===== src/rtl/reel_stop_sequencer.sv =====
// -----------------------------------------------------------------------------
// reel_stop_sequencer
//
// Sequences one slot-machine spin. A START rising edge with credit available
// releases the three reel counters, the reels are then stopped one after the
// other on a fixed stagger, the three stopped digits are captured and the
// payout for the captured combination is reported.
//
// Optional feature (compile-time macro SKILL_STOP_EN):
//   defined   - a STOP_REQ rising edge ends the current SPIN/STAG1/STAG2 phase
//               in the cycle it is seen (one edge ends one phase).
//   undefined - STOP_REQ is ignored and every phase is purely timed.
//
// Ports:
//   i_clk                  system clock (single domain)
//   i_rst                  asynchronous active-high reset
//   i_start                spin request level; rising edge = request
//   i_credit_ok            credit counter is nonzero
//   i_stop_req             player stop button (SKILL_STOP_EN builds only)
//   i_reel1..i_reel3       current BCD digit of each reel
//   o_stop1..o_stop3       1 = reel frozen
//   o_debit                one-cycle pulse when a spin is accepted
//   o_busy                 high from SPIN through EVAL
//   o_done                 one-cycle pulse, o_payout valid
//   o_payout               award for the last spin
//   o_result               captured digits {reel1, reel2, reel3}
// -----------------------------------------------------------------------------
module reel_stop_sequencer #(
    parameter int SPIN_CYCLES    = 10000000,
    parameter int STAGGER_CYCLES = 5000000,
    parameter int CNT_W          = 24,
    parameter int PAYOUT_PAIR    = 2,
    parameter int PAYOUT_TRIPLE  = 10,
    parameter int PAYOUT_JACKPOT = 50
) (
    input  logic        i_clk,
    input  logic        i_rst,
    input  logic        i_start,
    input  logic        i_credit_ok,
    input  logic        i_stop_req,
    input  logic [3:0]  i_reel1,
    input  logic [3:0]  i_reel2,
    input  logic [3:0]  i_reel3,
    output logic        o_stop1,
    output logic        o_stop2,
    output logic        o_stop3,
    output logic        o_debit,
    output logic        o_busy,
    output logic        o_done,
    output logic [6:0]  o_payout,
    output logic [11:0] o_result
);

    typedef enum logic [2:0] {
        S_IDLE  = 3'd0,
        S_SPIN  = 3'd1,
        S_STAG1 = 3'd2,
        S_STAG2 = 3'd3,
        S_EVAL  = 3'd4
    } state_t;

    state_t            r_state;
    state_t            w_state_nxt;
    logic [CNT_W-1:0]  r_cnt;
    logic [CNT_W-1:0]  w_cnt_nxt;
    logic [2:0]        r_stop;          // {stop1, stop2, stop3}
    logic [2:0]        w_stop_nxt;
    logic              r_debit;
    logic              w_debit_nxt;
    logic              r_busy;
    logic              w_busy_nxt;
    logic              r_done;
    logic              w_done_nxt;
    logic [6:0]        r_payout;
    logic [6:0]        w_payout_nxt;
    logic [11:0]       r_result;
    logic [11:0]       w_result_nxt;

    // Previous START level; resets to 1 so a START held through reset release
    // does not look like a fresh request.
    logic              r_start_d;
    logic              w_start_rise;
    logic              w_skip;          // player-forced end of current phase
    logic              w_spin_tc;
    logic              w_stag_tc;

    assign w_start_rise = i_start & ~r_start_d;

`ifdef SKILL_STOP_EN
    logic r_stop_req_d;

    always_ff @(posedge i_clk or posedge i_rst) begin
        if (i_rst) begin
            r_stop_req_d <= 1'b1;
        end else begin
            r_stop_req_d <= i_stop_req;
        end
    end

    assign w_skip = i_stop_req & ~r_stop_req_d;
`else
    logic w_unused_stop_req;

    assign w_unused_stop_req = i_stop_req;
    assign w_skip            = 1'b0;
`endif

    assign w_spin_tc = (r_cnt == CNT_W'(SPIN_CYCLES - 1))    | w_skip;
    assign w_stag_tc = (r_cnt == CNT_W'(STAGGER_CYCLES - 1)) | w_skip;

    // Award for three captured digits. Only BCD digits (0..9) can take part
    // in a match, so an invalid pattern such as A-A-A pays nothing.
    function automatic logic [6:0] payout_calc(input logic [3:0] d1,
                                               input logic [3:0] d2,
                                               input logic [3:0] d3);
        logic v1, v2, v3;
        logic m12, m13, m23;
        v1  = (d1 <= 4'd9);
        v2  = (d2 <= 4'd9);
        v3  = (d3 <= 4'd9);
        m12 = v1 & v2 & (d1 == d2);
        m13 = v1 & v3 & (d1 == d3);
        m23 = v2 & v3 & (d2 == d3);
        if ((d1 == 4'd7) && (d2 == 4'd7) && (d3 == 4'd7)) begin
            payout_calc = 7'(PAYOUT_JACKPOT);
        end else if (m12 && m23) begin
            payout_calc = 7'(PAYOUT_TRIPLE);
        end else if (m12 || m13 || m23) begin
            payout_calc = 7'(PAYOUT_PAIR);
        end else begin
            payout_calc = 7'd0;
        end
    endfunction

    always_ff @(posedge i_clk or posedge i_rst) begin
        if (i_rst) begin
            r_state   <= S_IDLE;
            r_cnt     <= '0;
            r_stop    <= 3'b111;
            r_debit   <= 1'b0;
            r_busy    <= 1'b0;
            r_done    <= 1'b0;
            r_payout  <= 7'd0;
            r_result  <= 12'd0;
            r_start_d <= 1'b1;
        end else begin
            r_state   <= w_state_nxt;
            r_cnt     <= w_cnt_nxt;
            r_stop    <= w_stop_nxt;
            r_debit   <= w_debit_nxt;
            r_busy    <= w_busy_nxt;
            r_done    <= w_done_nxt;
            r_payout  <= w_payout_nxt;
            r_result  <= w_result_nxt;
            r_start_d <= i_start;   // tracks even while busy, so no retrigger
        end
    end

    always_comb begin
        w_state_nxt  = r_state;
        w_cnt_nxt    = r_cnt;
        w_stop_nxt   = r_stop;
        w_debit_nxt  = 1'b0;
        w_busy_nxt   = r_busy;
        w_done_nxt   = 1'b0;
        w_payout_nxt = r_payout;
        w_result_nxt = r_result;

        case (r_state)
            S_IDLE: begin
                w_cnt_nxt = '0;
                if (w_start_rise && i_credit_ok) begin
                    w_state_nxt  = S_SPIN;
                    w_stop_nxt   = 3'b000;
                    w_debit_nxt  = 1'b1;
                    w_busy_nxt   = 1'b1;
                    w_payout_nxt = 7'd0;
                end
            end
            S_SPIN: begin
                if (w_spin_tc) begin
                    w_result_nxt[11:8] = i_reel1;
                    w_stop_nxt[2]      = 1'b1;
                    w_cnt_nxt          = '0;
                    w_state_nxt        = S_STAG1;
                end else begin
                    w_cnt_nxt = r_cnt + 1'b1;
                end
            end
            S_STAG1: begin
                if (w_stag_tc) begin
                    w_result_nxt[7:4] = i_reel2;
                    w_stop_nxt[1]     = 1'b1;
                    w_cnt_nxt         = '0;
                    w_state_nxt       = S_STAG2;
                end else begin
                    w_cnt_nxt = r_cnt + 1'b1;
                end
            end
            S_STAG2: begin
                if (w_stag_tc) begin
                    w_result_nxt[3:0] = i_reel3;
                    w_stop_nxt[0]     = 1'b1;
                    w_cnt_nxt         = '0;
                    w_state_nxt       = S_EVAL;
                end else begin
                    w_cnt_nxt = r_cnt + 1'b1;
                end
            end
            S_EVAL: begin
                // r_result is complete here: reel 3 was captured on entry.
                w_payout_nxt = payout_calc(r_result[11:8], r_result[7:4], r_result[3:0]);
                w_done_nxt   = 1'b1;
                w_busy_nxt   = 1'b0;
                w_cnt_nxt    = '0;
                w_state_nxt  = S_IDLE;
            end
            default: begin
                w_state_nxt = S_IDLE;
                w_cnt_nxt   = '0;
            end
        endcase
    end

    assign o_stop1  = r_stop[2];
    assign o_stop2  = r_stop[1];
    assign o_stop3  = r_stop[0];
    assign o_debit  = r_debit;
    assign o_busy   = r_busy;
    assign o_done   = r_done;
    assign o_payout = r_payout;
    assign o_result = r_result;

endmodule


===== config.mk =====
export PLATFORM = ihp-sg13g2
export DESIGN_NAME = reel_stop_sequencer
export DESIGN_NICKNAME = d
export VERILOG_FILES = /design/src/rtl/reel_stop_sequencer.sv
export SDC_FILE = /design/constraint.sdc
export NUM_CORES = 1
export LEC_CHECK = 0
export BUFFER_PORTS_ARGS = -buffer_cell sg13g2_buf_4
export CAP_MARGIN = 20
export CORE_UTILIZATION = 57
export CTS_CLUSTER_DIAMETER = 60
export CTS_CLUSTER_SIZE = 8
export DETAILED_ROUTE_END_ITERATION = 10
export MAX_ROUTING_LAYER = Metal4
export PLACE_DENSITY = 0.8
export SYNTH_ARGS = -nofsm -noshare
export SYNTH_HDL_FRONTEND = slang
export SYNTH_SLANG_ARGS = --single-unit

===== constraint.sdc =====
create_clock -name i_clk -period 2 [get_ports i_clk]
set_input_delay 0.6 -clock i_clk [delete_from_list [all_inputs] [get_ports i_clk]]
set_output_delay 0.6 -clock i_clk [all_outputs]
set_load 0.01 [all_outputs]

Word level (Yosys, flattened, before mapping)
Cells that the tools add are included.

word-level totals
  bits in registers = 53
  output and inout bits = 25
  word-level logic and storage cells = 85

operators by class
  add/sub/neg operators = 1
  magnitude comparators = 3
  eq/ne operators = 16
  mux-type cells = 24
  bitwise operators = 8
  reduce and logical (&&, ||, !) cells = 20

operators with widths
  kind                                                               number
  24-bit two-way mux                                                 2
  24-bit case mux with 2 select lines                                1
  24-bit by 1-bit adder with 24-bit output, second input constant    1
  24-bit by 23-bit == test with 1-bit output, second input constant  1
  24-bit == test, second input constant                              1
  3-bit two-way mux                                                  5
  7-bit case mux with 2 select lines                                 1
  4-bit by 3-bit == test with 1-bit output, second input constant    3
  4-bit == test                                                      3
  4-bit <= comparator, second input constant                         3
  3-bit case mux with 4 select lines                                 1
  3-bit AND reduction                                                3
  2-bit inequality test, second input constant                       4
  1-bit case mux with 2 select lines                                 4
  2-bit AND reduction                                                4
  2-bit nonzero test                                                 4
  1-bit AND                                                          7
  7-bit two-way mux                                                  1
  3-bit by 2-bit == test with 1-bit output, second input constant    2
  1-bit two-way mux                                                  6
  6-bit two-way mux                                                  1
  1-bit logical AND                                                  4
  4-bit two-way mux                                                  1
  4-bit AND reduction                                                1
  7 further kinds                                                    8

Depth between registers and ports, before layout
Gate-level depths: netlist of run 1.

  depth after elaboration = 9
  mapped depth = 6
  gate-level depth less buffers = 5

Worst setup path before layout of run 1
OpenSTA, ideal clock, no wires.

  path type = flip-flop to flip-flop
  start point = reg r_cnt[0]
  end point = reg r_result[2], in the netlist o_result[2]
  setup time = 122 ps
  arrival time = 1083 ps
  setup slack = 795 ps
  cell stages (with the launch flop) = 7
  path buffers = 1
  period minus slack after synthesis = 1205 ps
  path through = dfrbpq_1 and4_2 nand2_2 or4_1 buf_4 nor2_2 mux2_1

between the ends
  word-level cells in the longest chain between the ends = 2

RTL lines
  what                                        line  text
  start, declared                             64    logic [CNT_W-1:0] r_cnt;
  start signal, assigned                      148   r_cnt <= w_cnt_nxt;
  24-bit by 23-bit == test with 1-bit output  109   assign w_stag_tc = (r_cnt == CNT_W'(STAGGER_CYCLES - 1)) | w_skip;
  2-bit AND reduction (no line)               n/a
  end signal, assigned                        154   r_result <= w_result_nxt;
  end, declared                               76    logic [11:0] r_result;

Every way passes these cells.
A chain may end at the register's enable or synchronous reset.

Worst setup path in the final report of run 1
  start point = reg r_cnt[0]
  end point = reg r_cnt[23]

between the ends
  word-level cells in the longest chain between the ends = 3
  elaborated cells between the ends (all ways) = 6
  those cells by class = add/sub (1); eq/ne (2); mux (3)

RTL lines
  what                                                                    line           text
  24-bit by 1-bit adder with 24-bit output, or another cell as far along  187, 197, 207
  24-bit two-way mux, on equally long branches                            181, 191, 201
  24-bit case mux with 2 select lines *                                   169            case (r_state)
  named net w_cnt_nxt[23]                                                 65             logic [CNT_W-1:0] w_cnt_nxt;

The timed path passes the listed nets; every way through them passes the cells marked *.

==> results of run 1 <==
path summary, 6_finish.rpt:
kind,start,to,slack (ns),cells after the start
setup / recovery,r_cnt[0],r_cnt[23],0.55,5
hold / removal,o_payout[3],o_payout[3],0.29,2
setup reg to reg,r_cnt[0],r_cnt[23],0.55,5
hold reg to reg,o_payout[3],o_payout[3],0.29,2
max in group asynchronous,i_rst,o_result[8],0.85,4
min in group asynchronous,i_rst,r_cnt[16],0.72,2
worst max-delay path, cell delays in order, from the launching register on:
cell,delay [ns]
dfrbpq_1,0.24
and4_2,0.24
nand4_1,0.42
nor4_1,0.25
xnor2_1,0.14
nor2_1,0.05
layout by cell type (no fill, tap or decap), types with 6 or more instances in the layout:
cell | synthesis | final
buf_4 | 1 | 46
buf_1 | 6 | 6
dfrbpq_1 | 49 | 49
nor2_1 | 39 | 39
nor3_1 | 10 | 10
inv_1 | 17 | 24
xor2_1 | 8 | 8
xnor2_1 | 21 | 21
o21ai_1 | 9 | 9
mux2_1 | 12 | 12
nand3_1 | 8 | 8
nor2b_1 | 11 | 11
nand2_1 | 18 | 18
and2_1 | 9 | 9
nand4_1 | 11 | 11
routing by layer:
layer / share of wire / GRT usage / up-vias
Metal1: - / - / 1051
Metal2: 0.54 / 0.184 / 882
Metal3: 0.44 / 0.110 / 32
Metal4: 0.023 / 0.00183 / 0
Metal5: 0 / - / -
metrics by stage:
stage	cell area (um^2)	util	worst slack [ns]	instances	total power, mW
CTS	5350	0.689	0.553	326	1.75
finish	5350	0.689	0.553	326	1.74
global placement	5180	0.667	0.599	310	1.36
detailed placement	5180	0.667	0.554	310	1.37
global route	5350	0.689	0.449	326	1.79
floorplan	4630	-	0.335	271	1.34
cell families after synthesis:
| kind of cell | synth area share |
|---|---|
| AO/OA/AOI/OAI | 0.0460 |
| XOR/XNOR | 0.0912 |
| buffers and inverters | 0.0326 |
| flip-flops | 0.520 |
| multiplexers | 0.0472 |
| other | 0.00157 |
| AND/OR/NAND/NOR | 0.261 |
area by class of cell:
cell class              count  area [um^2]
tie cells                   3         21.8
flip-flops and latches     49         2400
clock buffers               9          131
inverters                  17         92.5
fillers                   373         2410
clock inverters             7         38.1
repair buffers             46          608
multi-input cells         195         2060
sequential cells by signal, summed over array words and instances (netlist names):
name,count
o_payout,3
r_state,3
o_done,1
o_debit,1
r_stop,3
r_start_d,1
r_cnt,24
o_busy,1
o_result,12
power groups by stage:
stage               Clock (mW)  Combinational, mW  Sequential (mW)
global placement             0             0.0467             1.32
finish                   0.394             0.0473             1.30
floorplan                    0             0.0189             1.32
detailed placement           0             0.0474             1.32
CTS                      0.404             0.0477             1.30
global route             0.444             0.0521             1.30
==> flow_metrics.env, run 1 <==
export IMPL_status="complete, no violations"
export IMPL_peakVddDrop_mv=3.74
export IMPL_switching_share=0.140
export IMPL_drv_cap=0
export IMPL_yosysSeqAreaShare=0.520
export IMPL_clk_pin_slew_worst_paths_ns=0.05
export IMPL_fin_hold_ws_ns=0.295
export IMPL_slew_viol_final=0
export IMPL_syn2layout_area_growth_pct=15.9
export IMPL_start_kind="flip-flop"
export IMPL_pwr_share_comb=0.027
export IMPL_die_area_mm2=0.0156
export IMPL_fmax_ghz=0.691
export IMPL_route_metal4_wl_um=178
export IMPL_ys_top_cells_by_count="49 x dfrbpq_1, 39 x nor2_1, 21 x xnor2_1"
export IMPL_drive_above_1_share=0.169
export IMPL_cts_htree_levels=3
export IMPL_fp_dieW_um=125
export IMPL_cts_root_buf="buf_4"
export IMPL_seq_power_share=0.747
export IMPL_grt_antenna_before_repair=0
export IMPL_avgSynthCellArea_um2=17.2
export IMPL_fanout_violations=0
export IMPL_netlist_top_cells_area="dfrbpq_1 52%, xnor2_1 6.6%, nor2_1 6.1%"
export IMPL_vias_per_cell=6.03
export IMPL_io_pins=42
export IMPL_core_area_mm2=0.00776
export IMPL_drt_pre_antenna_iters=4
export IMPL_slew_limit_headroom=0.814
export IMPL_via_count=1965
export IMPL_synth_flop_cell="dfrbpq_1"
export IMPL_wl_metal3_um=3310
export IMPL_timing_final_crit_period_ns=1.45
export IMPL_p_int_mw=1.50
export IMPL_synth_cell_types=32
export IMPL_syn_instance_count=269
export IMPL_yosys_warnings=1
export IMPL_min_delay_path_class="reg -> reg"
export IMPL_wl_um=7590
export IMPL_ant_nets=0
export IMPL_p_sw_mw=0.245
export IMPL_clock_latency_ns=0.24
export IMPL_hold_buffers=0
export IMPL_cts_sinks=49
export IMPL_min_period_over_period=0.723
export IMPL_cp_end_kind="flip-flop"
export IMPL_start_util=0.594
export IMPL_tightestPinTransition_ns=0.467
export IMPL_cts_buffer_depth=2
export IMPL_io_buffers=37
export IMPL_grt_ovfl_total=0
export IMPL_synth_top_cell_area_share=0.520
export IMPL_cp_arrival_ns=1.56
export IMPL_cts_tree="done"
export IMPL_nets=338
export IMPL_rsz0062_at_grt="false"
export IMPL_core_rowCount=23
export IMPL_cts_resized=0
export IMPL_wl_per_cell_um=23.3
export IMPL_power_density_mw_per_mm2=326
export IMPL_hold_viol=0
export IMPL_wl_metal2_um=4090
export IMPL_gp_congestion=0.569
export IMPL_nWellTaps=0
export IMPL_critPathKind="reg -> reg"
export IMPL_tns_ns=0
export IMPL_finClkSkew_ns=0.00628
export IMPL_n_antenna_cell=0
export IMPL_drc=0
export IMPL_yosysMostFrequentCell="dfrbpq_1"
export IMPL_grt_max_degree=9
export IMPL_grt_pass1_wl_um=12500
export IMPL_grt_usage=0.0999
export IMPL_yosys_area_top_type="dfrbpq_1"
export IMPL_p_leak_nw=180
export IMPL_critical_path_required_ns=2.11
export IMPL_drt_initial_drc_count=124
export IMPL_pwr_share_clk=0.226
export IMPL_dp_hpwl_um=5860
export IMPL_chipHeight_um=125
export IMPL_grt_pass1_vias=2077
export IMPL_ys_ff_latch=49
export IMPL_cp_max_fo=8
export IMPL_cts_made_buffers=9
export IMPL_setup_violations=0
export IMPL_post_cts_setup_buffers=0
export IMPL_syn_area_mm2=0.00461
No activity file was read; power rests on OpenSTA's default activity.
==> run 2: changes to the inputs <==
ABC_AREA = 1   (was unset)
CORE_UTILIZATION = 51   (was 57)
PLACE_DENSITY = 0.76   (was 0.8)
clock period = 1.3 ns   (was 2 ns; I/O delays follow)
==> run 2 against run 1 <==
Compared with the run above:
- the run now ends with negative setup slack unresolved
- clock-buffer cell count is the same
- maximum frequency rose by 2.5%
- register-to-register slack worse by 0.67 ns
- critical path type unchanged
==> flow_metrics.env, run 2 <==
export IMPL_multi_input_area_mm2=0.00178
export IMPL_path_cells="inv_2 -> nor3_2 -> nand4_1 -> nor3_2 -> nand4_1 -> nor3_2 -> buf_2 -> nand3_1 -> nand2_1 -> a21oi_1"
export IMPL_netlist_top_cells_area="dfrbpq_1 55%, nor2_1 6.3%, inv_1 5.4%"
export IMPL_fp_dieW_um=128
export IMPL_clock_latency_ns=0.23
export IMPL_critPathBufInv=2
export IMPL_cts_htree_levels=3
export IMPL_slew_limit_headroom=0.886
export IMPL_final_cell_mix="47 x buf_4, 47 x dfrbpq_1, 46 x inv_1"
export IMPL_start_kind="flip-flop"
export IMPL_finClkSkew_ns=0.00765
export IMPL_tightestPinTransition_ns=0.287
export IMPL_seq_power_share=0.733
export IMPL_synth_compound_area_frac=0.0375
export IMPL_vias_per_cell=5.49
export IMPL_yosys_area_top_type="dfrbpq_1"
export IMPL_drv_cap=0
export IMPL_largest_reg_flops=24
export IMPL_critical_path_required_ns=1.41
export IMPL_min_period_over_period=1.09
export IMPL_cts_root_buf="buf_4"
export IMPL_fin_hold_ws_ns=0.280
export IMPL_synth_comb_area_leader="simple AND/OR/NAND/NOR gates"
export IMPL_yosysMostFrequentCell="dfrbpq_1"
export IMPL_clk_pin_slew_worst_paths_ns=0.05
export IMPL_synth_cell_types=27
export IMPL_cts_tree="done"
export IMPL_violations="negative setup slack"
export IMPL_synth_flop_cell="dfrbpq_1"
export IMPL_critPathKind="reg -> reg"
export IMPL_yosys_warnings=1
export IMPL_wl_per_cell_um=21.1
export IMPL_grt_pass1_wl_um=12600
export IMPL_grt_pass1_vias=2081
export IMPL_dp_hpwl_um=6090
export IMPL_start_util=0.526
export IMPL_status="finished, violations left"
export IMPL_pwr_share_clk=0.225
export IMPL_min_delay_path_class="in -> reg"
export IMPL_timing_final_crit_period_ns=1.41
export IMPL_fillers=422
export IMPL_n_antenna_cell=0
export IMPL_peakVddDrop_mv=3.45
export IMPL_hold_viol=0
export IMPL_layout_setup_ws_ns=-0.112
export IMPL_drt_initial_drc_count=139
export IMPL_dpl_instance_area_mm2=0.00525
export IMPL_ys_ff_latch=49
export IMPL_grt_ovfl_total=0
export IMPL_cp_arrival_ns=1.52
export IMPL_drc=0
export IMPL_synthMuxAreaShare=0.0495
export IMPL_syn2layout_area_growth_pct=26.7
export IMPL_syn_instance_count=274
export IMPL_worst_path_largest_cell_delay_ns=0.20
export IMPL_switching_share=0.152
export IMPL_io_pins=42
export IMPL_core_area_mm2=0.00836
export IMPL_regMostFlops="r_cnt"
export IMPL_via_count=2070
export IMPL_grt_antenna_before_repair=0
export IMPL_p_leak_nw=207
export IMPL_cts_buffer_depth=2
export IMPL_pwr_share_comb=0.042
export IMPL_grt_usage=0.0957
export IMPL_ys_top_cells_by_count="49 x dfrbpq_1, 44 x inv_1, 38 x nor2_1"
export IMPL_synthXorXnorAreaFrac=0.0330
export IMPL_crit_family="simple AND/OR/NAND/NOR gates"
export IMPL_seq_area_mm2=0.00240
export IMPL_fmax_ghz=0.708
export IMPL_cts_made_buffers=9
export IMPL_post_place_ws_ns=-0.106
export IMPL_drt_pre_antenna_iters=4
export IMPL_synth_simple_area_share=0.272
export IMPL_p_sw_mw=0.420
export IMPL_io_buffers=37
export IMPL_cpMostUsedCell="nor3_2"
export IMPL_wl_um=7960
export IMPL_crit_slowest_cell="dfrbpq_1"
export IMPL_yosysSeqAreaShare=0.546
export IMPL_cp_end_kind="flip-flop"
export IMPL_p_int_mw=2.34
export IMPL_ant_nets=0
export IMPL_cp_max_fo=6
export IMPL_die_area_mm2=0.0164
export IMPL_nWellTaps=0
export IMPL_cts_sinks=49
export IMPL_setup_violations=8
export IMPL_core_rowCount=24
export IMPL_fin_area_mm2=0.00557
export IMPL_hold_buffers=0
export IMPL_gp_congestion=0.560
export IMPL_avgSynthCellArea_um2=16.1
export IMPL_power_density_mw_per_mm2=496
export IMPL_fanout_violations=0
export IMPL_grt_max_degree=9
export IMPL_syn_area_mm2=0.00440
export IMPL_nets=389
export IMPL_slew_viol_final=0
export IMPL_synth_top_cell_area_share=0.546
export IMPL_chipHeight_um=128
export IMPL_rsz0062_at_grt="true"
export IMPL_drive_above_1_share=0.212
## run 2: cell count changes in the layout (fill, tap and decap cells not counted), sizes merged, moves of 4 or more
cell   before  now
nor3       10   28
buf        55   98
xnor2      21    3
or2         5    1
inv        24   51
nor2b      11    5
nand2      20   32
a22oi       5    1
and2        9    2
nand3       8   12
## run 2: path summary, 6_finish.rpt
check / end / cells after the start / start / slack, ns
setup / recovery: r_cnt[19] / 10 / r_cnt[2] / -0.11
hold / removal: r_start_d / 2 / i_start / 0.28
setup reg to reg: r_cnt[19] / 10 / r_cnt[2] / -0.11
hold reg to reg: o_payout[3] / 2 / o_payout[3] / 0.30
max in group asynchronous: r_cnt[19] / 3 / i_rst / 0.55
min in group asynchronous: r_cnt[1] / 2 / i_rst / 0.43
## run 2: power groups by stage
stage	registers, mW	clock network (mW)	logic [mW]
floorplan	2.05	0	0.0496
CTS	2.02	0.635	0.119
global route	2.02	0.685	0.128
global placement	2.05	0	0.114
finish	2.03	0.621	0.117
detailed placement	2.05	0	0.118
## run 2: cell type report
cell class | instances | share of cell area
Clock inverter | 7 | 0.00684
Multi-Input combinational cell | 176 | 0.319
Clock buffer | 9 | 0.0234
Inverter | 44 | 0.0446
Sequential cell | 49 | 0.431
Tie cell | 3 | 0.00391
Timing Repair Buffer | 89 | 0.171
## run 2: routing by layer
metal,share of wire,up-vias,wire length [um],global-route usage
Metal1,-,1131,-,-
Metal2,0.59,920,4690,0.185
Metal3,0.40,19,3210,0.101
Metal4,0.0079,0,63,0
Metal5,0,-,0,-
## run 2: worst reg2reg max path, delay by kind of cell, from the launching register on
family,cells,stage delay (ns)
DFF,1,0.20
buffers and inverters,2,0.18
and+or+nand+nor,7,0.88
AOI/OAI and AO/OA,1,0.04
## run 2: what timing repair did
| item | CTS | global route |
|---|---|---|
| cloned | 0 | 0 |
| setup buffers | 11 | 2 |
| pin swaps | 3 | 1 |
| hold endpoints to repair | 0 | 0 |
| resized for setup | 5 | 14 |
| endpoints found under the setup margin | 9 | 34 |
## run 2: stage by stage
| step | std cells | total power [mW] | utilization | TNS (ns) |
|---|---|---|---|---|
| 2_1_floorplan | 276 | 2.10 | - | -0.831 |
| 3_3_place_gp | 349 | 2.17 | 0.628 | -0.414 |
| 3_5_place_dp | 349 | 2.17 | 0.628 | -0.530 |
| 4_1_cts | 376 | 2.78 | 0.661 | -0.570 |
| 5_1_grt | 377 | 2.84 | 0.667 | -3.29 |
| 6_report | 377 | 2.76 | 0.667 | -0.629 |
## run 2: logic make-up (layout without fill, tap and decap cells)
logic type / count (synthesis) / after routing
AND/OR/NAND/NOR: 138 / 138
AO/OA/AOI/OAI: 16 / 16
other: 1 / 3
XOR/XNOR: 10 / 10
flip-flops: 49 / 49
buffers and inverters: 48 / 149
multiplexers: 12 / 12
==> run 3: changes to the inputs <==
BUFFER_PORTS_ARGS = -buffer_cell sg13g2_buf_2   (was -buffer_cell sg13g2_buf_4)
==> run 3 against run 2 <==
Compared with the run above:
- the flow still finishes with violations (negative setup slack)
- design area down 3.4%
- sequential share of layout area is 1.5 points higher
- core utilization shrank 2.3 points
- largest cell class unchanged
- clock skew down 0.0030 ns
- global-route usage down 0.24 points
- worst hold slack got worse by 0.0043 ns
- via count is 2.9% lower
- largest power group unchanged
- non-clock buffer count fell by 8
- sequential cell count did not move
- first-iteration DRC count is 26% lower
- total power shrank 1.6%
- critical path depth increased by 1
==> flow_metrics.env, run 3 (synthesized netlist as in run 2, its figures left out) <==
export IMPL_cts_tree="done"
export IMPL_grt_ovfl_total=0
export IMPL_io_buffers=37
export IMPL_slew_viol_final=0
export IMPL_fanout_violations=0
export IMPL_hold_viol=0
export IMPL_cts_htree_levels=3
export IMPL_drt_pre_antenna_iters=4
export IMPL_grt_pass1_vias=2091
export IMPL_nets=381
export IMPL_dpl_instance_area_mm2=0.00503
export IMPL_r2r_slack_ns=-0.15
export IMPL_dp_hpwl_um=5720
export IMPL_timing_final_crit_period_ns=1.45
export IMPL_grt_pass1_wl_um=12300
export IMPL_vias_per_cell=5.44
export IMPL_tns_ns=-1.18
export IMPL_n_antenna_cell=0
export IMPL_cts_root_buf="buf_4"
export IMPL_final_cell_mix="47 x dfrbpq_1, 46 x buf_2, 45 x inv_1"
export IMPL_die_area_mm2=0.0164
export IMPL_nWellTaps=0
export IMPL_p_leak_nw=211
export IMPL_pwr_share_comb=0.036
export IMPL_holdPathStages=2
export IMPL_cts_made_buffers=9
export IMPL_core_rowCount=24
export IMPL_regMostFlops="r_cnt"
export IMPL_slew_limit_headroom=0.885
export IMPL_tightestPinTransition_ns=0.287
export IMPL_setup_violations=11
export IMPL_critPathKind="reg -> reg"
export IMPL_hp_start="i_start"
export IMPL_cts_sinks=49
export IMPL_gp_congestion=0.559
export IMPL_core_area_mm2=0.00836
export IMPL_drive_above_1_share=0.233
export IMPL_clk_pin_slew_worst_paths_ns=0.05
export IMPL_fin_area_mm2=0.00538
export IMPL_start_kind="flip-flop"
export IMPL_p_int_mw=2.33
export IMPL_fmax_ghz=0.690
export IMPL_p_sw_mw=0.392
export IMPL_grt_antenna_before_repair=0
export IMPL_fp_dieW_um=128
export IMPL_rsz0062_at_grt="true"
export IMPL_chipHeight_um=128
export IMPL_seq_area_mm2=0.00240
export IMPL_largest_reg_flops=24
export IMPL_drv_cap=0
export IMPL_status="finished, violations left"
export IMPL_ff2ff_path_depth=11
export IMPL_cp_max_fo=8
export IMPL_layout_setup_ws_ns=-0.150
export IMPL_min_delay_path_class="in -> reg"
export IMPL_grt_usage=0.0933
export IMPL_clock_latency_ns=0.23
export IMPL_power_density_mw_per_mm2=505
export IMPL_cts_buffer_depth=2
export IMPL_wl_per_cell_um=20.1
export IMPL_reg2reg_to="r_cnt[22]"
export IMPL_final_common_cell="dfrbpq_1"
export IMPL_drt_initial_drc_count=103
export IMPL_drc=0
export IMPL_grt_max_degree=9
export IMPL_finClkSkew_ns=0.00468
export IMPL_min_to="r_start_d"
export IMPL_wl_um=7420
export IMPL_cp_arrival_ns=1.56
export IMPL_syn2layout_area_growth_pct=22.4
export IMPL_multi_input_area_mm2=0.00179
export IMPL_seq_power_share=0.745
export IMPL_fillers=450
export IMPL_switching_share=0.144
export IMPL_min_period_over_period=1.12
export IMPL_start_util=0.526
export IMPL_post_place_ws_ns=-0.0630
export IMPL_violations="negative setup slack"
export IMPL_critical_path_required_ns=1.41
export IMPL_cp_end_kind="flip-flop"
export IMPL_worstReg2RegStart="r_cnt[3]"
export IMPL_io_pins=42
export IMPL_peakVddDrop_mv=2.84
export IMPL_via_count=2009
export IMPL_ant_nets=0
export IMPL_pwr_share_clk=0.219
## run 3: cell types whose count changed in the layout (fill, tap and decap cells not counted), sizes merged
cell	previous run	this run
buf	98	90
## run 3: repair_timing
item	in CTS	in global routing
setup buffers	5	4
pin swaps	3	8
gates resized for setup	6	21
hold buffers	0	0
endpoints found under the setup margin	10	36
## run 3: worst max-delay path by stage
stage               startpoint        end  depth (start not counted)  slack [ns]
finish                r_cnt[3]  r_cnt[22]                         11       -0.15
CTS                   r_cnt[1]  r_cnt[23]                         10       -0.07
floorplan             r_cnt[0]  r_cnt[23]                          9       -0.16
global placement      r_cnt[0]  r_cnt[16]                         10       -0.03
detailed placement    r_cnt[1]  r_cnt[16]                         10       -0.06
global route          r_cnt[0]  r_cnt[17]                         12       -0.27
## run 3: through the flow
stage | util | instances | power, mW | hold slack, ns
finish | 0.644 | 369 | 2.72 | 0.276
CTS | 0.629 | 366 | 2.74 | 0.264
detailed placement | 0.601 | 345 | 2.15 | 0.291
global placement | 0.601 | 345 | 2.15 | 0.284
floorplan | - | 276 | 2.10 | 0.248
global route | 0.644 | 369 | 2.81 | 0.250
## run 3: layout make-up
class	count	share of cell area
inverter	44	0.0465
sequential	49	0.447
timing repair buffer	81	0.140
clock inverter	7	0.00708
tie	3	0.00404
multi-input combinational	176	0.332
clock buffer	9	0.0243
## run 3: power groups by stage
| stage | clock, mW | combinational [mW] | sequential (mW) |
|---|---|---|---|
| 2_1_floorplan | 0 | 0.0496 | 2.05 |
| 4_1_cts | 0.617 | 0.0996 | 2.02 |
| 5_1_grt | 0.678 | 0.110 | 2.02 |
| 3_3_place_gp | 0 | 0.0972 | 2.05 |
| 3_5_place_dp | 0 | 0.0991 | 2.05 |
| 6_report | 0.595 | 0.0990 | 2.03 |
## run 3: metal layers
layer   track usage  up-vias  wire [um]
Metal3       0.0998       33       3070
Metal2        0.175      865       4120
Metal1            -     1111          -
Metal4      0.00322        0        228
Metal5            -        -          0
## run 3: critical path, stage by stage (launching register included)
cell	delay [ns]
dfrbpq_1	0.19
inv_1	0.05
nor3_2	0.10
nand4_1	0.16
nor3_2	0.14
nand4_1	0.12
buf_2	0.11
nor3_2	0.12
buf_8	0.11
nand3_1	0.09
buf_1	0.09
and3_1	0.07
